This run uses the ASAP7 PDK with modified .lib files. The gates' delay, capacitance and power values were changed, so the results differ from those of the original ASAP7. The other PDK files (.lef, .gds, wire RC) are unchanged.

`config.mk`:
```
export PLATFORM = asap7
export DESIGN_NAME = gshare_pht
export DESIGN_NICKNAME = d
export VERILOG_FILES = /design/src/rtl/bp_pkg.sv /design/src/rtl/pht_sat_ctr.sv /design/src/rtl/gshare_pht.sv
export SDC_FILE = /design/constraint.sdc
export NUM_CORES = 1
export LEC_CHECK = 0
export BC_NLDM_LIB_FILES = /design/modified/asap7sc7p5t_AO_RVT_FF_nldm_211120.lib /design/modified/asap7sc7p5t_INVBUF_RVT_FF_nldm_220122.lib /design/modified/asap7sc7p5t_OA_RVT_FF_nldm_211120.lib /design/modified/asap7sc7p5t_SIMPLE_RVT_FF_nldm_211120.lib /design/modified/asap7sc7p5t_SEQ_RVT_FF_nldm_220123.lib
export BUFFER_PORTS_ARGS = -buffer_cell BUFx2_ASAP7_75t_R
export CAP_MARGIN = 20
export CORE_AREA = 1 1 36.6 50.9
export CORNER = BC
export DETAILED_ROUTE_END_ITERATION = 6
export DIE_AREA = 0 0 37.6 51.9
export PLACE_DENSITY = 0.53
export SYNTH_ARGS = -nofsm -noshare
export SYNTH_HDL_FRONTEND = slang
export SYNTH_HIERARCHICAL = 1
export SYNTH_MINIMUM_KEEP_SIZE = 0
export SYNTH_SLANG_ARGS = --single-unit
```
`constraint.sdc`:
```
# times in ps, capacitances in fF
create_clock -name i_clk -period 400 [get_ports i_clk]
set_input_delay 20 -clock i_clk [delete_from_list [all_inputs] [get_ports i_clk]]
set_output_delay 20 -clock i_clk [all_outputs]
set_load 5 [all_outputs]
```
`src/rtl/bp_pkg.sv`:
```
// Shared types for the branch predictor slice.
// Counter encodings, FSM states and default history width.
package bp_pkg;

   localparam int GHR_W_DEF = 8;

   typedef logic [1:0] ctr_t;

   localparam ctr_t SNT = 2'd0;
   localparam ctr_t WNT = 2'd1;
   localparam ctr_t WT  = 2'd2;
   localparam ctr_t ST  = 2'd3;

   typedef enum logic {
      INIT,
      RUN
   } bp_state_e;

endpackage

```
`src/rtl/pht_sat_ctr.sv`:
```
// 2-bit saturating counter next-value function.
// Taken counts up to ST, not-taken counts down to SNT.
module pht_sat_ctr
   import bp_pkg::*;
(
   input  logic [1:0] ctr_i,
   input  logic       taken_i,
   output logic [1:0] ctr_o
);

   // Step toward the resolved direction, holding at either end.
   always_comb begin
      ctr_o = ctr_i;
      if (taken_i && (ctr_i != ST)) begin
         ctr_o = ctr_i + 2'd1;
      end else if (!taken_i && (ctr_i != SNT)) begin
         ctr_o = ctr_i - 2'd1;
      end
   end

endmodule

```
`src/rtl/gshare_pht.sv`:
```
// Gshare direction predictor: PHT indexed by PC ^ GHSR.
// A post-reset sweep initialises the non-resettable table.
module gshare_pht
   import bp_pkg::*;
#(
   parameter int         GHR_W   = GHR_W_DEF,
   parameter logic [1:0] RST_CNT = WNT
) (
   input  logic             i_clk,
   input  logic             i_rst_n,
   input  logic [31:0]      i_pc_F,
   output logic             o_predict_PHT,
   output logic [GHR_W-1:0] o_index_F,
   input  logic             i_update_PHT_GHSR,
   input  logic             i_actual_branch,
   input  logic [GHR_W-1:0] i_index_E,
   output logic             o_init_busy,
   output logic [GHR_W-1:0] o_ghsr
);

   localparam int DEPTH = 1 << GHR_W;
   localparam logic [GHR_W-1:0] LAST = '1;
   localparam logic [GHR_W-1:0] ONE  = {{(GHR_W-1){1'b0}}, 1'b1};

   bp_state_e        state_q, state_d;
   logic [GHR_W-1:0] ptr_q, ptr_d;
   logic [GHR_W-1:0] ghsr_q, ghsr_d;
   logic [1:0]       pht_q [DEPTH];

   logic             run;
   logic             we;
   logic [GHR_W-1:0] waddr;
   logic [1:0]       wdata;
   logic [1:0]       ctr_next;
   logic [1:0]       rd_ctr;
   logic             unused_pc;

   assign run = (state_q == RUN);

   // Control and history registers; table itself is not reset.
   always_ff @(posedge i_clk or negedge i_rst_n) begin
      if (!i_rst_n) begin
         state_q <= INIT;
         ptr_q   <= '0;
         ghsr_q  <= '0;
      end else begin
         state_q <= state_d;
         ptr_q   <= ptr_d;
         ghsr_q  <= ghsr_d;
      end
   end

   // Sweep pointer in INIT, committed history shift in RUN.
   always_comb begin
      state_d = state_q;
      ptr_d   = ptr_q;
      ghsr_d  = ghsr_q;
      unique case (state_q)
         INIT: begin
            ptr_d = ptr_q + ONE;
            if (ptr_q == LAST) begin
               state_d = RUN;
            end
         end
         RUN: begin
            if (i_update_PHT_GHSR) begin
               ghsr_d = {ghsr_q[GHR_W-2:0], i_actual_branch};
            end
         end
         default: begin
            state_d = INIT;
         end
      endcase
   end

   pht_sat_ctr u_ctr (
      .ctr_i   (pht_q[i_index_E]),
      .taken_i (i_actual_branch),
      .ctr_o   (ctr_next)
   );

   // Single write port shared by the sweep and Execute training.
   always_comb begin
      we    = !run || i_update_PHT_GHSR;
      waddr = run ? i_index_E : ptr_q;
      wdata = run ? ctr_next : RST_CNT;
   end

   // Table storage; reads below see the pre-edge value (no bypass).
   always_ff @(posedge i_clk) begin
      if (we) begin
         pht_q[waddr] <= wdata;
      end
   end

   assign o_index_F     = i_pc_F[GHR_W+1:2] ^ ghsr_q;
   assign rd_ctr        = pht_q[o_index_F];
   assign o_predict_PHT = run && rd_ctr[1];
   assign o_init_busy   = !run;
   assign o_ghsr        = ghsr_q;

   assign unused_pc = ^{i_pc_F[31:GHR_W+2], i_pc_F[1:0]};

endmodule

```
`asap7_excerpts/config.mk`:
```
# From asap7/config.mk (excerpt)
# A value set with ?= is a default, which the design's own settings replace.
export DONT_USE_CELLS          = *x1p*_ASAP7* *xp*_ASAP7*
export DONT_USE_CELLS          += SDF* ICG*
export IO_PLACER_H             ?= M4
export IO_PLACER_V             ?= M5
export PLACE_DENSITY ?= 0.60
export MIN_ROUTING_LAYER       ?= M2
export MIN_CLK_ROUTING_LAYER   ?= M4
export MAX_ROUTING_LAYER       ?= M7
```
`asap7_excerpts/tech.lef`:
```
# From asap7/lef/asap7_tech_1x_201209.lef (excerpt)
LAYER M1
  TYPE ROUTING ;
  DIRECTION VERTICAL ;
  PITCH 0.036 ;
  WIDTH 0.018 ;
END M1
LAYER M2
  TYPE ROUTING ;
  DIRECTION HORIZONTAL ;
  WIDTH 0.018 ;
  PITCH 0.045 0.036 ;
END M2
LAYER M3
  TYPE ROUTING ;
  DIRECTION VERTICAL ;
  PITCH 0.036 ;
  WIDTH 0.018 ;
END M3
LAYER M4
  TYPE ROUTING ;
  DIRECTION HORIZONTAL ;
  PITCH 0.048 ;
  WIDTH 0.024 ;
END M4
LAYER M5
  TYPE ROUTING ;
  DIRECTION VERTICAL ;
  PITCH 0.048 ;
  WIDTH 0.024 ;
END M5
LAYER M6
  TYPE ROUTING ;
  DIRECTION HORIZONTAL ;
  PITCH 0.064 ;
  WIDTH 0.032 ;
END M6
LAYER M7
  TYPE ROUTING ;
  DIRECTION VERTICAL ;
  PITCH 0.064 ;
  WIDTH 0.032 ;
  TYPE ROUTING ;
  DIRECTION VERTICAL ;
END M7
# From asap7/lef/asap7sc7p5t_28_R_1x_220121a.lef (excerpt)
SITE asap7sc7p5t
  CLASS CORE ;
  SIZE 0.054 BY 0.270 ;
END asap7sc7p5t
```
`asap7_excerpts/setRC.tcl`:
```
# From asap7/setRC.tcl (excerpt)
# Resistance in kohm and capacitance in fF, per um of wire. Final timing uses extracted values instead.
set_layer_rc -layer M2 -resistance 4.62311E-02 -capacitance 1.84542E-01
set_layer_rc -layer M3 -resistance 3.63251E-02 -capacitance 1.53955E-01
set_layer_rc -layer M4 -resistance 2.03083E-02 -capacitance 1.89434E-01
set_layer_rc -layer M5 -resistance 1.93005E-02 -capacitance 1.71593E-01
set_layer_rc -layer M6 -resistance 1.18619E-02 -capacitance 1.76146E-01
set_layer_rc -layer M7 -resistance 1.25311E-02 -capacitance 1.47030E-01
set_wire_rc -signal -resistance 3.23151E-02 -capacitance 1.73323E-01
set_wire_rc -clock -resistance 5.13971E-02 -capacitance 1.44549E-01
```
`asap7_excerpts/modified/cells.lib`:
```
/* modified .lib (not the original values) */
/* An excerpt, not the whole library; the values are the modified ones that the flow read. Cells:
   for some kinds of gate, the type with the most instances after synthesis of run 1. It also covers
   part of the worst setup path after synthesis of run 1. Delay tables are given for some arcs of
   that path, cut to the rows and columns near its slews and loads. Of an arc's conditions, only
   those that set its delay on the path are kept. Further tables are examples, with their first few
   index points only. All files have the units and conditions of the first. Other cells, attributes
   and tables are omitted. */
/* /design/modified/asap7sc7p5t_AO_RVT_FF_nldm_211120.lib (modified) */
library (asap7sc7p5t_AO_RVT_FF_nldm_211120) {
  delay_model : table_lookup;
  capacitive_load_unit (1,ff);
  leakage_power_unit : "1pW";
  time_unit : "1ps";
  voltage_unit : "1V";
  nom_voltage : 0.77;
  lu_table_template (delay_template_7x7_x1) {
    variable_1 : input_net_transition;
    variable_2 : total_output_net_capacitance;
  }
  cell (AO21x1_ASAP7_75t_R) {
    area : 0.08748;
    leakage_power () {
      value : 45.9285;
    }
    pin (Y) {
      direction : output;
      function : "(A1 * A2) + (B)";
      max_capacitance : 46.08;
    }
    pin (A1) {
      direction : input;
      capacitance : 0.731609;
    }
    pin (A2) {
      direction : input;
      capacitance : 0.748324;
    }
    pin (B) {
      direction : input;
      capacitance : 0.748666;
    }
  }
  cell (AO33x2_ASAP7_75t_R) {
    area : 0.1458;
    pin (Y) {
      direction : output;
      function : "(A1 * A2 * A3) + (B1 * B2 * B3)";
      max_capacitance : 92.16;
      timing () {
        related_pin : "A3";
        timing_sense : positive_unate;
        timing_type : combinational;
        when : "(A1 * A2 * B1 * B2 * !B3)";
        cell_fall (delay_template_7x7_x1) {
          index_1 ("5, 10");
          index_2 ("1.44, 2.88");
          values ( \
            "22.8823, 25.1595", \
            "23.812, 26.0912" \
          );
        }
      }
    }
    pin (A1) {
      direction : input;
      capacitance : 0.644105;
    }
    pin (A2) {
      direction : input;
      capacitance : 0.568135;
    }
    pin (A3) {
      direction : input;
      capacitance : 0.607567;
    }
    pin (B1) {
      direction : input;
      capacitance : 0.683646;
    }
    pin (B2) {
      direction : input;
      capacitance : 0.614889;
    }
    pin (B3) {
      direction : input;
      capacitance : 0.640119;
    }
  }
}
/* /design/modified/asap7sc7p5t_INVBUF_RVT_FF_nldm_220122.lib (modified) */
library (asap7sc7p5t_INVBUF_RVT_FF_nldm_211120) {
  lu_table_template (delay_template_7x7_x1) {
    variable_1 : input_net_transition;
    variable_2 : total_output_net_capacitance;
  }
  cell (BUFx2_ASAP7_75t_R) {
    area : 0.0729;
    leakage_power () {
      value : 40.8799;
    }
    pin (Y) {
      direction : output;
      function : "A";
      max_capacitance : 92.16;
      timing () {
        related_pin : "A";
        timing_sense : positive_unate;
        timing_type : combinational;
        cell_fall (delay_template_7x7_x1) {
          index_1 ("5, 10, 20");
          index_2 ("2.88, 5.76, 11.52, 23.04");
          values ( \
            "15.4494, 19.2268, 26.0994, 39.4235", \
            "17.0726, 20.821, 27.6915, 41.0304", \
            "20.1756, 23.9266, 30.7553, 44.0869" \
          );
        }
      }
    }
    pin (A) {
      direction : input;
      capacitance : 0.617435;
    }
  }
  cell (INVx1_ASAP7_75t_R) {
    area : 0.04374;
    leakage_power () {
      value : 16.9604;
    }
    pin (Y) {
      direction : output;
      function : "!A";
      max_capacitance : 46.08;
      timing () {
        related_pin : "A";
        timing_sense : negative_unate;
        timing_type : combinational;
        cell_rise (delay_template_7x7_x1) {
          index_1 ("5, 10, 20");
          index_2 ("0.72, 1.44");
          values ( \
            "4.37585, 6.03971", \
            "5.62111, 7.45655", \
            "7.38339, 9.82141" \
          );
        }
      }
    }
    pin (A) {
      direction : input;
      capacitance : 0.731576;
    }
  }
}
/* /design/modified/asap7sc7p5t_OA_RVT_FF_nldm_211120.lib (modified) */
library (asap7sc7p5t_OA_RVT_FF_nldm_211120) {
  lu_table_template (delay_template_7x7_x1) {
    variable_1 : input_net_transition;
    variable_2 : total_output_net_capacitance;
  }
  power_lut_template (power_template_7x7_x1) {
    variable_1 : input_transition_time;
    variable_2 : total_output_net_capacitance;
  }
  cell (OA211x2_ASAP7_75t_R) {
    area : 0.11664;
    pin (Y) {
      direction : output;
      function : "(A1 * B * C) + (A2 * B * C)";
      max_capacitance : 92.16;
      timing () {
        related_pin : "B";
        timing_sense : positive_unate;
        timing_type : combinational;
        when : "(A1 * A2 * C)";
        cell_fall (delay_template_7x7_x1) {
          index_1 ("5, 10, 20");
          index_2 ("1.44, 2.88");
          values ( \
            "21.7353, 24.1823", \
            "23.0813, 25.5256", \
            "25.7399, 28.1876" \
          );
        }
      }
    }
    pin (A1) {
      direction : input;
      capacitance : 0.611518;
    }
    pin (A2) {
      direction : input;
      capacitance : 0.644573;
    }
    pin (B) {
      direction : input;
      capacitance : 0.493829;
    }
    pin (C) {
      direction : input;
      capacitance : 0.505405;
    }
  }
  cell (OA21x2_ASAP7_75t_R) {
    area : 0.10206;
    leakage_power () {
      value : 107.738;
    }
    pin (Y) {
      direction : output;
      function : "(A1 * B) + (A2 * B)";
      max_capacitance : 92.16;
      internal_power () {
        related_pin : "B";
        when : "(!A1 * A2)";
        rise_power (power_template_7x7_x1) {
          index_1 ("5, 10");
          index_2 ("1.44, 2.88");
          values ( \
            "0.225522, 0.235959", \
            "0.219394, 0.229138" \
          );
        }
      }
    }
    pin (A1) {
      direction : input;
      capacitance : 0.698743;
    }
    pin (A2) {
      direction : input;
      capacitance : 0.732794;
    }
    pin (B) {
      direction : input;
      capacitance : 0.719043;
    }
  }
}
/* /design/modified/asap7sc7p5t_SIMPLE_RVT_FF_nldm_211120.lib (modified) */
library (asap7sc7p5t_SIMPLE_RVT_FF_nldm_250407) {
  lu_table_template (delay_template_7x7) {
    variable_1 : input_net_transition;
    variable_2 : total_output_net_capacitance;
  }
  power_lut_template (power_template_7x7) {
    variable_1 : input_transition_time;
    variable_2 : total_output_net_capacitance;
  }
  cell (AND2x2_ASAP7_75t_R) {
    area : 0.08748;
    pin (Y) {
      direction : output;
      function : "(A * B)";
      max_capacitance : 92.16;
      timing () {
        related_pin : "B";
        timing_sense : positive_unate;
        timing_type : combinational;
        cell_fall (delay_template_7x7) {
          index_1 ("5, 10");
          index_2 ("1.44, 2.88, 5.76");
          values ( \
            "13.3722, 15.5257, 19.1933", \
            "14.9486, 17.1023, 20.7732" \
          );
        }
      }
    }
    pin (A) {
      direction : input;
      capacitance : 0.853946;
    }
    pin (B) {
      direction : input;
      capacitance : 0.871287;
    }
  }
  cell (AND3x1_ASAP7_75t_R) {
    area : 0.08748;
    cell_leakage_power : 45.1376;
    leakage_power () {
      value : 45.1376;
    }
    pin (Y) {
      direction : output;
      function : "(A * B * C)";
      max_capacitance : 46.08;
    }
    pin (A) {
      direction : input;
      capacitance : 0.986516;
    }
    pin (B) {
      direction : input;
      capacitance : 0.924795;
    }
    pin (C) {
      direction : input;
      capacitance : 0.97458;
    }
  }
  cell (MAJx2_ASAP7_75t_R) {
    area : 0.13122;
    cell_leakage_power : 62.22;
    leakage_power () {
      value : 62.22;
    }
    pin (Y) {
      direction : output;
      function : "(A * B) + (A * C) + (B * C)";
      max_capacitance : 92.16;
      timing () {
        related_pin : "C";
        timing_sense : positive_unate;
        timing_type : combinational;
        when : "(!A * B)";
        cell_fall (delay_template_7x7) {
          index_1 ("10, 20");
          index_2 ("1.44, 2.88");
          values ( \
            "17.2911, 19.4017", \
            "19.3183, 21.4244" \
          );
        }
      }
    }
    pin (A) {
      direction : input;
      capacitance : 0.778905;
    }
    pin (B) {
      direction : input;
      capacitance : 1.47583;
    }
    pin (C) {
      direction : input;
      capacitance : 1.27093;
    }
  }
  cell (NAND2x1_ASAP7_75t_R) {
    area : 0.08748;
    cell_leakage_power : 59.8787;
    leakage_power () {
      value : 59.8787;
    }
    pin (Y) {
      direction : output;
      function : "(!A) + (!B)";
      max_capacitance : 46.08;
      timing () {
        related_pin : "B";
        timing_sense : negative_unate;
        timing_type : combinational;
        cell_rise (delay_template_7x7) {
          index_1 ("10, 20, 40");
          index_2 ("1.44, 2.88, 5.76");
          values ( \
            "11.1064, 15.557, 24.225", \
            "14.3808, 19.3366, 28.0206", \
            "19.0288, 25.5348, 35.7129" \
          );
        }
      }
      internal_power () {
        related_pin : "B";
        rise_power (power_template_7x7) {
          index_1 ("5, 10, 20");
          index_2 ("0.72, 1.44");
          values ( \
            "0.199424, 0.218035", \
            "0.181886, 0.198033", \
            "0.175686, 0.185346" \
          );
        }
      }
    }
    pin (A) {
      direction : input;
      capacitance : 1.10056;
    }
    pin (B) {
      direction : input;
      capacitance : 1.10216;
    }
  }
  cell (NOR2x1_ASAP7_75t_R) {
    area : 0.08748;
    cell_leakage_power : 38.992;
    leakage_power () {
      value : 38.992;
    }
    pin (Y) {
      direction : output;
      function : "(!A * !B)";
      max_capacitance : 46.08;
      timing () {
        related_pin : "A";
        timing_sense : negative_unate;
        timing_type : combinational;
        cell_rise (delay_template_7x7) {
          index_1 ("5, 10");
          index_2 ("0.72, 1.44");
          values ( \
            "8.10003, 10.3552", \
            "9.55497, 11.8821" \
          );
        }
      }
    }
    pin (A) {
      direction : input;
      capacitance : 1.25286;
    }
    pin (B) {
      direction : input;
      capacitance : 1.26982;
    }
  }
  cell (OR3x1_ASAP7_75t_R) {
    area : 0.08748;
    cell_leakage_power : 58.2454;
    leakage_power () {
      value : 58.2454;
    }
    pin (Y) {
      direction : output;
      function : "(A) + (B) + (C)";
      max_capacitance : 46.08;
    }
    pin (A) {
      direction : input;
      capacitance : 0.725601;
    }
    pin (B) {
      direction : input;
      capacitance : 0.680638;
    }
    pin (C) {
      direction : input;
      capacitance : 0.717357;
    }
  }
  cell (OR4x1_ASAP7_75t_R) {
    area : 0.10206;
    pin (Y) {
      direction : output;
      function : "(A) + (B) + (C) + (D)";
      max_capacitance : 46.08;
      timing () {
        related_pin : "D";
        timing_sense : positive_unate;
        timing_type : combinational;
        cell_fall (delay_template_7x7) {
          index_1 ("5, 10");
          index_2 ("0.72, 1.44, 2.88");
          values ( \
            "27.5156, 30.6235, 35.7071", \
            "28.3742, 31.4798, 36.558" \
          );
        }
      }
    }
    pin (A) {
      direction : input;
      capacitance : 0.729192;
    }
    pin (B) {
      direction : input;
      capacitance : 0.681146;
    }
    pin (C) {
      direction : input;
      capacitance : 0.679691;
    }
    pin (D) {
      direction : input;
      capacitance : 0.699792;
    }
  }
  cell (TIEHIx1_ASAP7_75t_R) {
    area : 0.04374;
    cell_leakage_power : 0.415126;
    leakage_power () {
      value : 0.415126;
    }
    pin (H) {
      direction : output;
      function : "1";
    }
  }
  cell (XOR2x2_ASAP7_75t_R) {
    area : 0.16038;
    cell_leakage_power : 105.672;
    leakage_power () {
      value : 105.672;
    }
    pin (Y) {
      direction : output;
      function : "(A * !B) + (!A * B)";
      max_capacitance : 92.16;
      timing () {
        related_pin : "A";
        timing_sense : non_unate;
        timing_type : combinational;
        cell_rise (delay_template_7x7) {
          index_1 ("5, 10, 20");
          index_2 ("1.44, 2.88, 5.76");
          values ( \
            "26.9915, 30.0124, 35.1547", \
            "28.7061, 31.7317, 36.873", \
            "31.6879, 34.7161, 39.8606" \
          );
        }
      }
    }
    pin (A) {
      direction : input;
      capacitance : 1.33441;
    }
    pin (B) {
      direction : input;
      capacitance : 1.44953;
    }
  }
}
/* /design/modified/asap7sc7p5t_SEQ_RVT_FF_nldm_220123.lib (modified) */
library (asap7sc7p5t_SEQ_RVT_FF_nldm_220123) {
  lu_table_template (delay_template_7x7) {
    variable_1 : input_net_transition;
    variable_2 : total_output_net_capacitance;
  }
  power_lut_template (passive_power_template_7x1) {
    variable_1 : input_transition_time;
  }
  cell (DFFHQNx1_ASAP7_75t_R) {
    area : 0.2916;
    leakage_power () {
      value : 131.107;
    }
    pin (QN) {
      direction : output;
      function : "IQN";
      max_capacitance : 46.08;
      timing () {
        related_pin : "CLK";
        timing_sense : non_unate;
        timing_type : rising_edge;
        cell_rise (delay_template_7x7) {
          index_1 ("5, 10, 20");
          index_2 ("0.72, 1.44, 2.88");
          values ( \
            "32.7423, 35.9736, 41.2569", \
            "34.268, 37.4607, 42.75", \
            "36.7549, 39.9883, 45.2706" \
          );
        }
      }
    }
    pin (CLK) {
      direction : input;
      capacitance : 0.589871;
      internal_power () {
        when : "(!D * !QN)";
        fall_power (passive_power_template_7x1) {
          index_1 ("5, 10");
          values ( \
            "0.773734, 0.767489" \
          );
        }
      }
    }
    pin (D) {
      direction : input;
      capacitance : 0.702125;
    }
    ff (IQN,IQNN) {
      clocked_on : "CLK";
      next_state : "!D";
    }
  }
}
```
The following results are with the modified .lib, not the original.
-- Cells and area after synthesis of run 1, for the excerpt's cell types
- instances and area (cell type ; number ; total area (um2)):
    NAND2x1 ; 603 ; 52.750
    DFFHQNx1 ; 512 ; 149.299
    OA21x2 ; 366 ; 37.354
    OA211x2 ; 283 ; 33.009
    BUFx2 ; 278 ; 20.266
    AO21x1 ; 250 ; 21.870
    AND3x1 ; 245 ; 21.433
    INVx1 ; 238 ; 10.410
    OR3x1 ; 166 ; 14.522
    NOR2x1 ; 110 ; 9.623
    AND2x2 ; 80 ; 6.998
    OR4x1 ; 29 ; 2.960
    AO33x2 ; 22 ; 3.208
    XOR2x2 ; 8 ; 1.283
    MAJx2 ; 2 ; 0.262
    TIEHIx1 ; 1 ; 0.044
    types not in the excerpt (24) ; 420 ; 53.888
    all cells ; 3613 ; 439.179

-- Cell delays on the worst setup path before layout of run 1
No wires, ideal clock.
- path type: in2reg
- arrival at the input port: 20.0 ps
- arcs (cell type ; timing arc ; transitions ; input slew (ps) ; fanout ; load capacitance (fF) ; cell delay (ps) ; output arrival (ps)):
    BUFx3 ; A -> Y ; fall -> fall ; 0.0 ; 10 ; 8.10 ; 16.7 ; 36.7
    BUFx3 ; A -> Y ; fall -> fall ; 16.3 ; 10 ; 9.21 ; 22.7 ; 59.4
    BUFx2 ; A -> Y ; fall -> fall ; 18.2 ; 10 ; 6.11 ; 23.8 ; 83.2
    OA211x2 ; B -> Y ; fall -> fall ; 18.1 ; 1 ; 0.73 ; 24.0 ; 107.2
    OA21x2 ; A2 -> Y ; fall -> fall ; 8.0 ; 1 ; 0.68 ; 14.0 ; 121.2
    OR3x1 ; B -> Y ; fall -> fall ; 5.3 ; 1 ; 0.60 ; 20.4 ; 141.5
    AO33x2 ; A3 -> Y ; fall -> fall ; 8.7 ; 1 ; 0.70 ; 22.4 ; 163.9
    OR4x1 ; D -> Y ; fall -> fall ; 7.1 ; 1 ; 0.49 ; 26.9 ; 190.8
    OA211x2 ; B -> Y ; fall -> fall ; 9.4 ; 2 ; 2.68 ; 25.0 ; 215.8
    MAJx2 ; C -> Y ; fall -> fall ; 12.3 ; 2 ; 1.97 ; 18.5 ; 234.4
    AND2x2 ; B -> Y ; fall -> fall ; 8.4 ; 2 ; 1.23 ; 14.1 ; 248.5
    BUFx2 ; A -> Y ; fall -> fall ; 6.7 ; 10 ; 6.17 ; 20.2 ; 268.8
    BUFx2 ; A -> Y ; fall -> fall ; 18.1 ; 10 ; 6.77 ; 24.5 ; 293.3
    BUFx2 ; A -> Y ; fall -> fall ; 19.6 ; 10 ; 11.02 ; 30.1 ; 323.3
    NAND2x1 ; B -> Y ; fall -> rise ; 29.8 ; 1 ; 1.56 ; 17.1 ; 340.4
    OAI21x1 ; B -> Y ; rise -> fall ; 19.6 ; 1 ; 0.70 ; 8.1 ; 348.6
- arrival time: 348.6 ps
- required time: 389.9 ps
- slack: 41.3 ps

The following results are with the modified .lib, not the original.
==> results of run 1 <==
## tightest hold or removal path, stage by stage
cell	delay [ps]
BUFx2	10
BUFx2	12
BUFx2	15
BUFx2	21
AO21x1	13
OA21x2	9
## cell type report
class	instances	area share (%)
tap	461	2.84
timing repair inverter	3	0.0555
multi-input combinational	2505	52.2
timing repair buffer	301	6.56
sequential	529	32.9
clock inverter	8	0.176
clock buffer	41	2.78
tie	17	0.157
inverter	246	2.35
## flip-flops by register name, summed over array words and instances (netlist names)
register  count
pht_q       512
run           1
o_ghsr        8
ptr_q         8
## cell usage in the layout, fill, tap and decap left out, types with 4 or more instances in the layout
cell type    instances
XOR2x2               8
OR3x1              166
OR4x1               29
INVx3                9
BUFx6f              81
AOI21x1            172
NAND2x1            596
XNOR2x2              6
OA211x2            283
AO33x2              22
OA21x2             366
BUFx4f              13
DFFASRHQNx1         17
BUFx3              158
OA33x2              28
AND3x1             244
DFFHQNx1           512
TIEHIx1             17
OR2x2               24
AND4x1               8
AND2x2              77
BUFx2               55
AOI211x1             9
INVx1              237
OR5x1                5
INVx2                5
BUFx24              24
NAND2x2              8
OAI21x1             60
AO32x1              16
AO221x1              4
AO21x1             248
NOR2x1             109
## what timing repair did
item                                    CTS  global route
setup buffers                            10             1
gates resized for setup                  36             4
hold buffers                             16             0
endpoints found under the hold margin    27             0
endpoints found under the setup margin    1             3
gates cloned                              7             1
pin swaps                                11             8
## worst max path at each step
stage / start / cells past startpoint / endpoint / slack (ps)
floorplan: i_index_E[1] / 16 / pht_q[201][1] / 41
global placement: i_index_E[1] / 15 / pht_q[31][1] / 3
detailed placement: i_index_E[1] / 15 / pht_q[20][1] / 3
CTS: o_ghsr[0] / 12 / o_predict_PHT / -2
global route: o_ghsr[0] / 11 / o_predict_PHT / -0.8
finish: o_ghsr[0] / 11 / o_predict_PHT / 8
## cells by family (layout without fill, tap and decap cells)
kind of cell | Yosys count | count (layout) | synth area share [%]
other | 1 | 17 | 0.00996
adders and majority gates | 2 | 2 | 0.0598
DFF | 529 | 529 | 35.5
and+or+nand+nor | 1276 | 1276 | 25.6
buffers and inverters | 578 | 599 | 8.49
AOI/OAI and AO/OA | 1213 | 1213 | 29.9
xor gates and xnor gates | 14 | 14 | 0.511
## per-layer routing
| layer | GRT usage, % | vias to the layer above | part of all wire [%] |
|---|---|---|---|
| M3 | 20.2 | 2015 | 55 |
| M6 | 0.00321 | 10 | 0.061 |
| M7 | 0.188 | - | 0.25 |
| M2 | 18.0 | 20100 | 34 |
| M5 | 1.74 | 15 | 2.9 |
| M4 | 1.16 | 219 | 7.9 |
| M1 | - | 12500 | - |
## stage by stage
step | worst slack, ps | TNS [ps] | power [mW]
6_report | 8.26 | 0 | 4.26
5_1_grt | -0.751 | -0.751 | 4.33
4_1_cts | -1.58 | -1.58 | 4.27
3_5_place_dp | 2.71 | 0 | 2.55
3_3_place_gp | 2.84 | 0 | 2.55
2_1_floorplan | 41.3 | 0 | 2.46
## power groups by stage
stage               Combinational (mW)  Clock [mW]  Sequential, mW
floorplan                        0.308           0            2.15
global placement                 0.393           0            2.15
detailed placement               0.393           0            2.15
CTS                              0.409        1.78            2.08
global route                     0.422        1.84            2.07
finish                           0.413        1.77            2.08
==> out/summary.txt, run 1 <==
vias in the first global route -> 30000
final hold vios -> 0
Post-synth ARST share -> 3.21%
Finish-stage setup viols -> 0
Max Slew Vio Count -> 0
switching portion of total power -> 24.7%
post-synthesis sequential element count -> 529
Syn Inst Count -> 3613
hold depth -> 6
Die ar. -> 1950 sq um
placed instance area -> 455 sq um
M4 wire len -> 1.15 mm
RSZ-0062 raised after global routing -> true
Remaining Overflow, GRT -> 0
achievable frequency -> 2.55 GHz
IO Count -> 62
P_int -> 3.21 mW
Max Cap Viol -> 0
Critical Path Sink Type -> output port
diode count -> 0
Synth area leaders -> DFFHQNx1, NAND2x1, OA21x2
worst vdd ir -> 0.00423 V
fin crit share -> 97.9%
DRT Pass-1 Iters -> 4
status -> finished clean
most common cell in the synthesized netlist -> NAND2x1
RR Startpoint -> run
core outline area -> 1770 sq um
Final ANT Viol Nets -> 0
worst skew pair latency -> 74 ps
fin cells -> 4111
crit path cell chain -> XOR2x2 > BUFx6f > BUFx6f > NAND2x1 > AO33x2 > OR4x1 > AND4x1 > OR3x1 > AND5x1 > AO211x2 > BUFx6f
Chip Width -> 37.6 um
Cell Pwr Density -> 9010 nW/um^2
combined area of the multi-input logic cells -> 247 sq um
Relative slew margins -> 50.9%
Hold Path Class -> input pin to flip-flop
synth warn -> 33
Cell variety after synth -> 40
share of cells above drive strength 1 -> 32.8%
power share of the clock group -> 41.6%
Final Util -> 26.8%
clk_skew -> 10.9 ps
area leader, netlist -> DFFHQNx1
P_leak -> 252 nW
Reg area -> 156 sq um
CTS Buffer Depth -> 3
M3 WL -> 8.05 mm
worst reg2reg path endpoint -> pht_q[59][1]
Final #Nets -> 3674
Starting Density -> 24.9%
Total Routed Length -> 14.6 mm
dpl hpwl -> 10.0 mm
die span in y -> 51.9 um
Site Rows -> 184
clk slew on worst S/H paths -> 15 ps
arrival time at the worst endpoint -> 372 ps
mapped cell area -> 439 sq um
CTS tree -> done
drt wl/cell -> 3.56 um
P_sw -> 1.05 mW
Clk Tree Root Cell -> BUFx16f
post-layout min period -> 392 ps
WHS -> 18.1 ps
Reg2Reg Depth -> 7
slowest CP cell -> DFFASRHQNx1
Port Buffers -> 37
TritonCTS Sinks -> 529
CTS buffer count -> 27
Routability Congestion -> 0.602
area grow syn2layout -> 7.74%
Comb pwr share -> 9.7%
largest net degree at the start of global routing -> 38
Via density -> 8.48
crit-path max cell delay -> 45 ps
drt initial violations -> 737
Post-synth top cells -> NAND2x1, DFFHQNx1, OA21x2, OA211x2, BUFx2
sequential share of the synthesized area -> 35.5%
min-delay src -> i_update_PHT_GHSR
Finished Cell Area -> 473 sq um
Via Count -> 34900
CP most frequent cell -> BUFx6f
Setup crit start kind -> flip-flop
critical path peak fanout -> 19
Seq pwr share -> 48.7%
# placed instances -> 4027
routed length on M2 -> 4.98 mm
H-tree Lvls -> 1
share of the synthesized area in the top cell type -> 34.0%
flop-to-flop setup slack -> 10 ps
first-pass GRT wire length -> 20.1 mm
Setup CP Type -> flip-flop to output port
Crit path max-delay family -> simple AND/OR/NAND/NOR gates
Total Routing Usage GR -> 8.63%
top_reg_cell synth -> DFFHQNx1
buffer and inverter count on the worst path -> 3
CP Data Required Time -> 380 ps
Syn Area/Cell -> 0.122 sq um
Residual DRC -> 0
filler cell count -> 7893
WHS Endpoint -> o_ghsr[5]
worst-margin pin slew -> 157 ps
Power figures use the tool's default switching activity.
==> run 2: changes to the inputs <==
--- a/config.mk
+++ b/config.mk
@@ -12,7 +12,9 @@
 export CORNER = BC
 export DETAILED_ROUTE_END_ITERATION = 6
 export DIE_AREA = 0 0 37.6 51.9
+export HOLD_SLACK_MARGIN = 2.0
 export PLACE_DENSITY = 0.53
+export SETUP_SLACK_MARGIN = 30.0
 export SYNTH_ARGS = -nofsm -noshare
 export SYNTH_HDL_FRONTEND = slang
 export SYNTH_HIERARCHICAL = 1
The following results are with the modified .lib, not the original.
==> out/summary.txt, run 2 (synthesis results as in run 1) <==
Reg2Reg Depth -> 13 (was 7)
CTS tree -> done (unchanged)
Port Buffers -> 37 (unchanged)
top sig layer -> M7 (unchanged)
Remaining Overflow, GRT -> 0 (unchanged)
vias in the first global route -> 30000 (about the same)
pre-CTS setup slack -> 2.71 ps (unchanged)
first-pass GRT wire length -> 20.1 mm (about the same)
WHS -> 15.7 ps (was 18.1 ps)
flop-to-flop setup slack -> 40 ps (was 10 ps)
Setup CP Type -> flip-flop to output port (unchanged)
largest reg by FF count -> pht_q (unchanged)
post-layout min period -> 391 ps (was 392 ps)
RR Startpoint -> pht_q[201][1] (was run)
CTS Buffer Depth -> 3 (unchanged)
critical path peak fanout -> 9 (was 19)
CTS buffer count -> 27 (unchanged)
Comb pwr share -> 9.8% (was 9.7%)
hold depth -> 6 (unchanged)
Via Count -> 34700 (was 34900)
Final Util -> 26.9% (was 26.8%)
achievable frequency -> 2.56 GHz (was 2.55 GHz)
# placed instances -> 4027 (unchanged)
worst-margin pin slew -> 152 ps (was 157 ps)
P_leak -> 253 nW (was 252 nW)
Chip Width -> 37.6 um (unchanged)
Max Cap Viol -> 0 (unchanged)
Setup crit start kind -> flip-flop (unchanged)
worst skew pair latency -> 76 ps (was 74 ps)
M3 WL -> 8.07 mm (was 8.05 mm)
Hold Path Class -> input pin to flip-flop (unchanged)
Site Rows -> 184 (unchanged)
arrival time at the worst endpoint -> 371 ps (was 372 ps)
Cell Pwr Density -> 9000 nW/um^2 (was 9010 nW/um^2)
worst vdd ir -> 0.00423 V (about the same)
area grow syn2layout -> 8.00% (was 7.74%)
Starting Density -> 24.9% (unchanged)
Die ar. -> 1950 sq um (unchanged)
H-tree Lvls -> 1 (unchanged)
Total Routed Length -> 14.6 mm (about the same)
drt wl/cell -> 3.55 um (was 3.56 um)
TritonCTS Sinks -> 529 (unchanged)
Routability Congestion -> 0.602 (unchanged)
core outline area -> 1770 sq um (unchanged)
Final #Nets -> 3680 (was 3674)
Total Routing Usage GR -> 8.63% (about the same)
Setup WS post-layout -> 8.63 ps (was 8.26 ps)
power share of the clock group -> 41.6% (about the same)
IO Count -> 62 (unchanged)
DRT Pass-1 Iters -> 4 (unchanged)
fin crit share -> 97.8% (was 97.9%)
Via density -> 8.42 (was 8.48)
P_int -> 3.22 mW (was 3.21 mW)
setup TNS -> 0 ps (unchanged)
status -> finished clean (unchanged)
Finish-stage setup viols -> 0 (unchanged)
most common cell after layout, fill and taps aside -> NAND2x1 (unchanged)
RSZ-0062 raised after global routing -> true (unchanged)
CP Data Required Time -> 380 ps (about the same)
largest net degree at the start of global routing -> 38 (unchanged)
max reg flops -> 512 (unchanged)
share of cells above drive strength 1 -> 33.0% (was 32.8%)
Final ANT Viol Nets -> 0 (unchanged)
M4 wire len -> 1.16 mm (was 1.15 mm)
P_sw -> 1.05 mW (about the same)
routed length on M2 -> 4.97 mm (was 4.98 mm)
Seq pwr share -> 48.7% (about the same)
WHS Endpoint -> o_ghsr[7] (was o_ghsr[5])
die span in y -> 51.9 um (unchanged)
Critical Path Sink Type -> output port (unchanged)
Relative slew margins -> 52.6% (was 50.9%)
clk_skew -> 12.9 ps (was 10.9 ps)
switching portion of total power -> 24.7% (about the same)
fin cells -> 4117 (was 4111)
final hold vios -> 0 (unchanged)
worst reg2reg path endpoint -> pht_q[5][1] (was pht_q[59][1])
dpl hpwl -> 10.0 mm (unchanged)
Clk Tree Root Cell -> BUFx16f (unchanged)
min-delay src -> i_update_PHT_GHSR (unchanged)
drt initial violations -> 760 (was 737)
Max Slew Vio Count -> 0 (unchanged)
clk slew on worst S/H paths -> 17 ps (was 15 ps)
diode count -> 0 (unchanged)
Residual DRC -> 0 (unchanged)
most frequent cells in the layout -> NAND2x1, DFFHQNx1, OA21x2 (unchanged)
filler cell count -> 7893 (unchanged)
## run 2: cell count changes in the layout (fill, tap and decap cells not counted), sizes merged
cell,change
BUF,+6
## run 2: area by class of cell
| cell class | count | area, sq um | area share (%) |
|---|---|---|---|
| Multi-Input combinational cell | 2505 | 247 | 52.1 |
| Clock inverter | 8 | 0.831 | 0.175 |
| Sequential cell | 529 | 156 | 32.8 |
| Tie cell | 17 | 0.744 | 0.157 |
| Timing Repair Buffer | 307 | 31.9 | 6.73 |
| Timing Repair inverter | 3 | 0.277 | 0.0584 |
| Clock buffer | 41 | 13.2 | 2.77 |
| Tap cell | 461 | 13.4 | 2.83 |
| Inverter | 246 | 11.1 | 2.34 |
## run 2: routing by layer
metal  global-route usage [%]  up-vias
M2                       18.0    19900
M4                       1.16      215
M6                    0.00321       12
M3                       20.2     1985
M1                          -    12500
M7                      0.188        -
M5                       1.72       12
## run 2: per-stage QoR
step | power (mW) | instance area, sq um
floorplan | 2.46 | 440
global placement | 2.55 | 455
detailed placement | 2.55 | 455
CTS | 4.27 | 473
global route | 4.33 | 474
finish | 4.27 | 474
## run 2: power groups by stage
stage	registers [mW]	clock network, mW	logic (mW)
after floorplan	2.15	0	0.308
after global placement	2.15	0	0.393
after detailed placement	2.15	0	0.393
after CTS	2.08	1.78	0.409
after global routing	2.07	1.84	0.425
final	2.08	1.77	0.417
## run 2: repair_timing
action	4_1_cts	5_1_grt
gates cloned	7	2
hold buffers	17	0
pin swaps	11	9
gates resized for setup	40	12
setup endpoints to repair	24	26
setup buffers	10	5
hold endpoints to repair	27	0
## run 2: how the worst max path moves through the flow
stage                  from            end  slack [ps]  cells past startpoint
3_5_place_dp   i_index_E[1]   pht_q[20][1]           3                     15
2_1_floorplan  i_index_E[1]  pht_q[201][1]          41                     16
6_report          o_ghsr[4]  o_predict_PHT           9                      8
5_1_grt           o_ghsr[0]  o_predict_PHT           1                     11
4_1_cts           o_ghsr[0]  o_predict_PHT          -2                     12
3_3_place_gp   i_index_E[1]   pht_q[31][1]           3                     15
## run 2: worst max-delay path, stage by stage, from the launching register on
cell	delay [ps]
DFFASRHQNx1	46
XOR2x2	53
INVx1	42
NAND2x1	31
AO21x2	17
AND4x1	29
AND4x1	26
AO211x2	17
BUFx6f	15
==> run 3: changes to the inputs <==
--- a/config.mk
+++ b/config.mk
@@ -6,12 +6,12 @@
 export NUM_CORES = 1
 export LEC_CHECK = 0
 export BC_NLDM_LIB_FILES = /design/modified/asap7sc7p5t_AO_RVT_FF_nldm_211120.lib /design/modified/asap7sc7p5t_INVBUF_RVT_FF_nldm_220122.lib /design/modified/asap7sc7p5t_OA_RVT_FF_nldm_211120.lib /design/modified/asap7sc7p5t_SIMPLE_RVT_FF_nldm_211120.lib /design/modified/asap7sc7p5t_SEQ_RVT_FF_nldm_220123.lib
-export BUFFER_PORTS_ARGS = -buffer_cell BUFx2_ASAP7_75t_R
 export CAP_MARGIN = 20
 export CORE_AREA = 1 1 36.6 50.9
 export CORNER = BC
 export DETAILED_ROUTE_END_ITERATION = 6
 export DIE_AREA = 0 0 37.6 51.9
+export DONT_BUFFER_PORTS = 1
 export HOLD_SLACK_MARGIN = 2.0
 export PLACE_DENSITY = 0.53
 export SETUP_SLACK_MARGIN = 30.0
The following results are with the modified .lib, not the original.
==> out/summary.txt, run 3 (synthesis results as in run 1) <==
IO Count -> 62 (unchanged)
Relative slew margins -> 44.8% (was 52.6%)
drt initial violations -> 747 (was 760)
M3 WL -> 8.36 mm (was 8.07 mm)
largest reg by FF count -> pht_q (unchanged)
routed length on M2 -> 5.05 mm (was 4.97 mm)
Max Cap Viol -> 0 (unchanged)
most frequent cells in the layout -> NAND2x1, DFFHQNx1, OA21x2 (unchanged)
Final ANT Viol Nets -> 0 (unchanged)
Finish-stage setup viols -> 0 (unchanged)
CTS tree -> done (unchanged)
# placed instances -> 3968 (was 4027)
clk slew on worst S/H paths -> 16 ps (was 17 ps)
Setup crit start kind -> flip-flop (unchanged)
RR Startpoint -> run (was pht_q[201][1])
Reg2Reg Depth -> 9 (was 13)
arrival time at the worst endpoint -> 371 ps (about the same)
M4 wire len -> 1.17 mm (was 1.16 mm)
CTS Buffer Depth -> 3 (unchanged)
final hold vios -> 0 (unchanged)
DRT Pass-1 Iters -> 4 (unchanged)
Port Buffers -> 0 (was 37)
Chip Width -> 37.6 um (unchanged)
Critical Path Sink Type -> output port (unchanged)
P_leak -> 257 nW (was 253 nW)
Clk Tree Root Cell -> BUFx16f (unchanged)
power share of the clock group -> 44.1% (was 41.6%)
worst reg2reg path endpoint -> pht_q[122][1] (was pht_q[5][1])
worst vdd ir -> 0.00502 V (was 0.00423 V)
TritonCTS Sinks -> 529 (unchanged)
P_sw -> 1.08 mW (was 1.05 mW)
CTS buffer count -> 28 (was 27)
largest net degree at the start of global routing -> 191 (was 38)
first-pass GRT wire length -> 20.0 mm (was 20.1 mm)
die span in y -> 51.9 um (unchanged)
Via Count -> 35000 (was 34700)
Setup WS post-layout -> 9.17 ps (was 8.63 ps)
drt wl/cell -> 3.68 um (was 3.55 um)
post-layout min period -> 391 ps (about the same)
Routability Congestion -> 0.592 (was 0.602)
max reg flops -> 512 (unchanged)
dpl hpwl -> 9.93 mm (was 10.0 mm)
share of cells above drive strength 1 -> 32.4% (was 33.0%)
RSZ-0062 raised after global routing -> true (unchanged)
total power draw -> 4.44 mW (was 4.27 mW)
Hold Path Class -> input pin to flip-flop (unchanged)
fin crit share -> 97.7% (was 97.8%)
clk_skew -> 10.1 ps (was 12.9 ps)
Comb pwr share -> 9.1% (was 9.8%)
worst-margin pin slew -> 176 ps (was 152 ps)
H-tree Lvls -> 1 (unchanged)
diode count -> 0 (unchanged)
core outline area -> 1770 sq um (unchanged)
pre-CTS setup slack -> -48.1 ps (was 2.71 ps)
Via density -> 8.57 (was 8.42)
area grow syn2layout -> 8.83% (was 8.00%)
hold depth -> 4 (was 6)
Cell Pwr Density -> 9280 nW/um^2 (was 9000 nW/um^2)
min-delay src -> i_index_E[3] (was i_update_PHT_GHSR)
CP Data Required Time -> 380 ps (about the same)
flop-to-flop setup slack -> 44 ps (was 40 ps)
Die ar. -> 1950 sq um (unchanged)
Total Routed Length -> 15.0 mm (was 14.6 mm)
vias in the first global route -> 29600 (was 30000)
Max Slew Vio Count -> 0 (unchanged)
fin cells -> 4081 (was 4117)
most common cell after layout, fill and taps aside -> NAND2x1 (unchanged)
switching portion of total power -> 24.4% (was 24.7%)
Final Util -> 27.1% (was 26.9%)
Site Rows -> 184 (unchanged)
worst skew pair latency -> 76 ps (about the same)
Final #Nets -> 3642 (was 3680)
Total Routing Usage GR -> 8.60% (was 8.63%)
status -> finished clean (unchanged)
setup TNS -> 0 ps (unchanged)
Residual DRC -> 0 (unchanged)
Starting Density -> 24.9% (unchanged)
P_int -> 3.35 mW (was 3.22 mW)
Setup CP Type -> flip-flop to output port (unchanged)
achievable frequency -> 2.56 GHz (about the same)
Seq pwr share -> 46.8% (was 48.7%)
critical path peak fanout -> 9 (unchanged)
WHS Endpoint -> pht_q[106][0] (was o_ghsr[7])
Remaining Overflow, GRT -> 0 (unchanged)
## run 3: changes by cell type in the layout (fill, tap and decap cells not counted), moves of 5 or more
| cell | delta |
|---|---|
| BUFx24 | +8 |
| BUFx2 | -31 |
| BUFx6f | -5 |
| BUFx4f | -5 |
| BUFx12f | +9 |
| BUFx3 | -24 |
| BUFx16f | +6 |
## run 3: how the worst max path moves through the flow
stage	from	to	slack [ps]	cells after the start
floorplan	i_index_E[1]	pht_q[201][1]	41	16
global placement	i_index_E[1]	pht_q[20][0]	-45	14
detailed placement	i_index_E[1]	pht_q[20][0]	-48	14
CTS	run	pht_q[63][1]	6	7
global route	o_ghsr[0]	o_predict_PHT	7	11
finish	o_ghsr[3]	o_predict_PHT	9	9
## run 3: stage by stage
stage / hold slack (ps) / area (sq um)
after floorplan: 3.60 / 440
after global placement: 4.02 / 450
after detailed placement: 4.04 / 450
after CTS: 5.92 / 472
after global routing: 14.9 / 478
final: 18.3 / 478
## run 3: final cells by class
cell class                      instances  area, sq um
Clock inverter                         14         1.88
Inverter                              246         11.1
Multi-Input combinational cell       2506          248
Fill cell                            7816         1290
Sequential cell                       529          156
Clock buffer                           38         14.5
Timing Repair Buffer                  268         32.6
Timing Repair inverter                  2        0.175
Tie cell                               17        0.744
Tap cell                              461         13.4
## run 3: routing by layer
metal | GRT usage (%) | vias to the layer above | part of all wire, %
M3 | 20.4 | 2105 | 56
M5 | 1.84 | 0 | 3.0
M6 | 0 | 0 | 0
M7 | 0 | - | 0
M2 | 17.5 | 20200 | 34
M1 | - | 12400 | -
M4 | 1.26 | 249 | 7.8
## run 3: power groups by stage
| stage | sequential, mW | combinational [mW] | clock (mW) |
|---|---|---|---|
| 3_3_place_gp | 2.15 | 0.350 | 0 |
| 6_report | 2.08 | 0.404 | 1.95 |
| 2_1_floorplan | 2.15 | 0.308 | 0 |
| 3_5_place_dp | 2.15 | 0.350 | 0 |
| 5_1_grt | 2.07 | 0.411 | 2.01 |
| 4_1_cts | 2.08 | 0.371 | 1.96 |
## run 3: worst max-delay path, stage by stage, from the launching register on
cell	delay [ps]
DFFASRHQNx1	45
XNOR2x2	45
BUFx3	25
NAND2x1	18
BUFx3	23
OA33x2	26
AO21x1	14
AND4x1	30
AND4x1	26
AO211x2	19
## run 3: what timing repair did
action	4_1_cts	5_1_grt
setup buffers	13	7
hold buffers	22	0
gates resized for setup	33	61
endpoints found under the hold margin	60	0
setup endpoints to repair	42	513
pin swaps	8	17
gates cloned	5	12
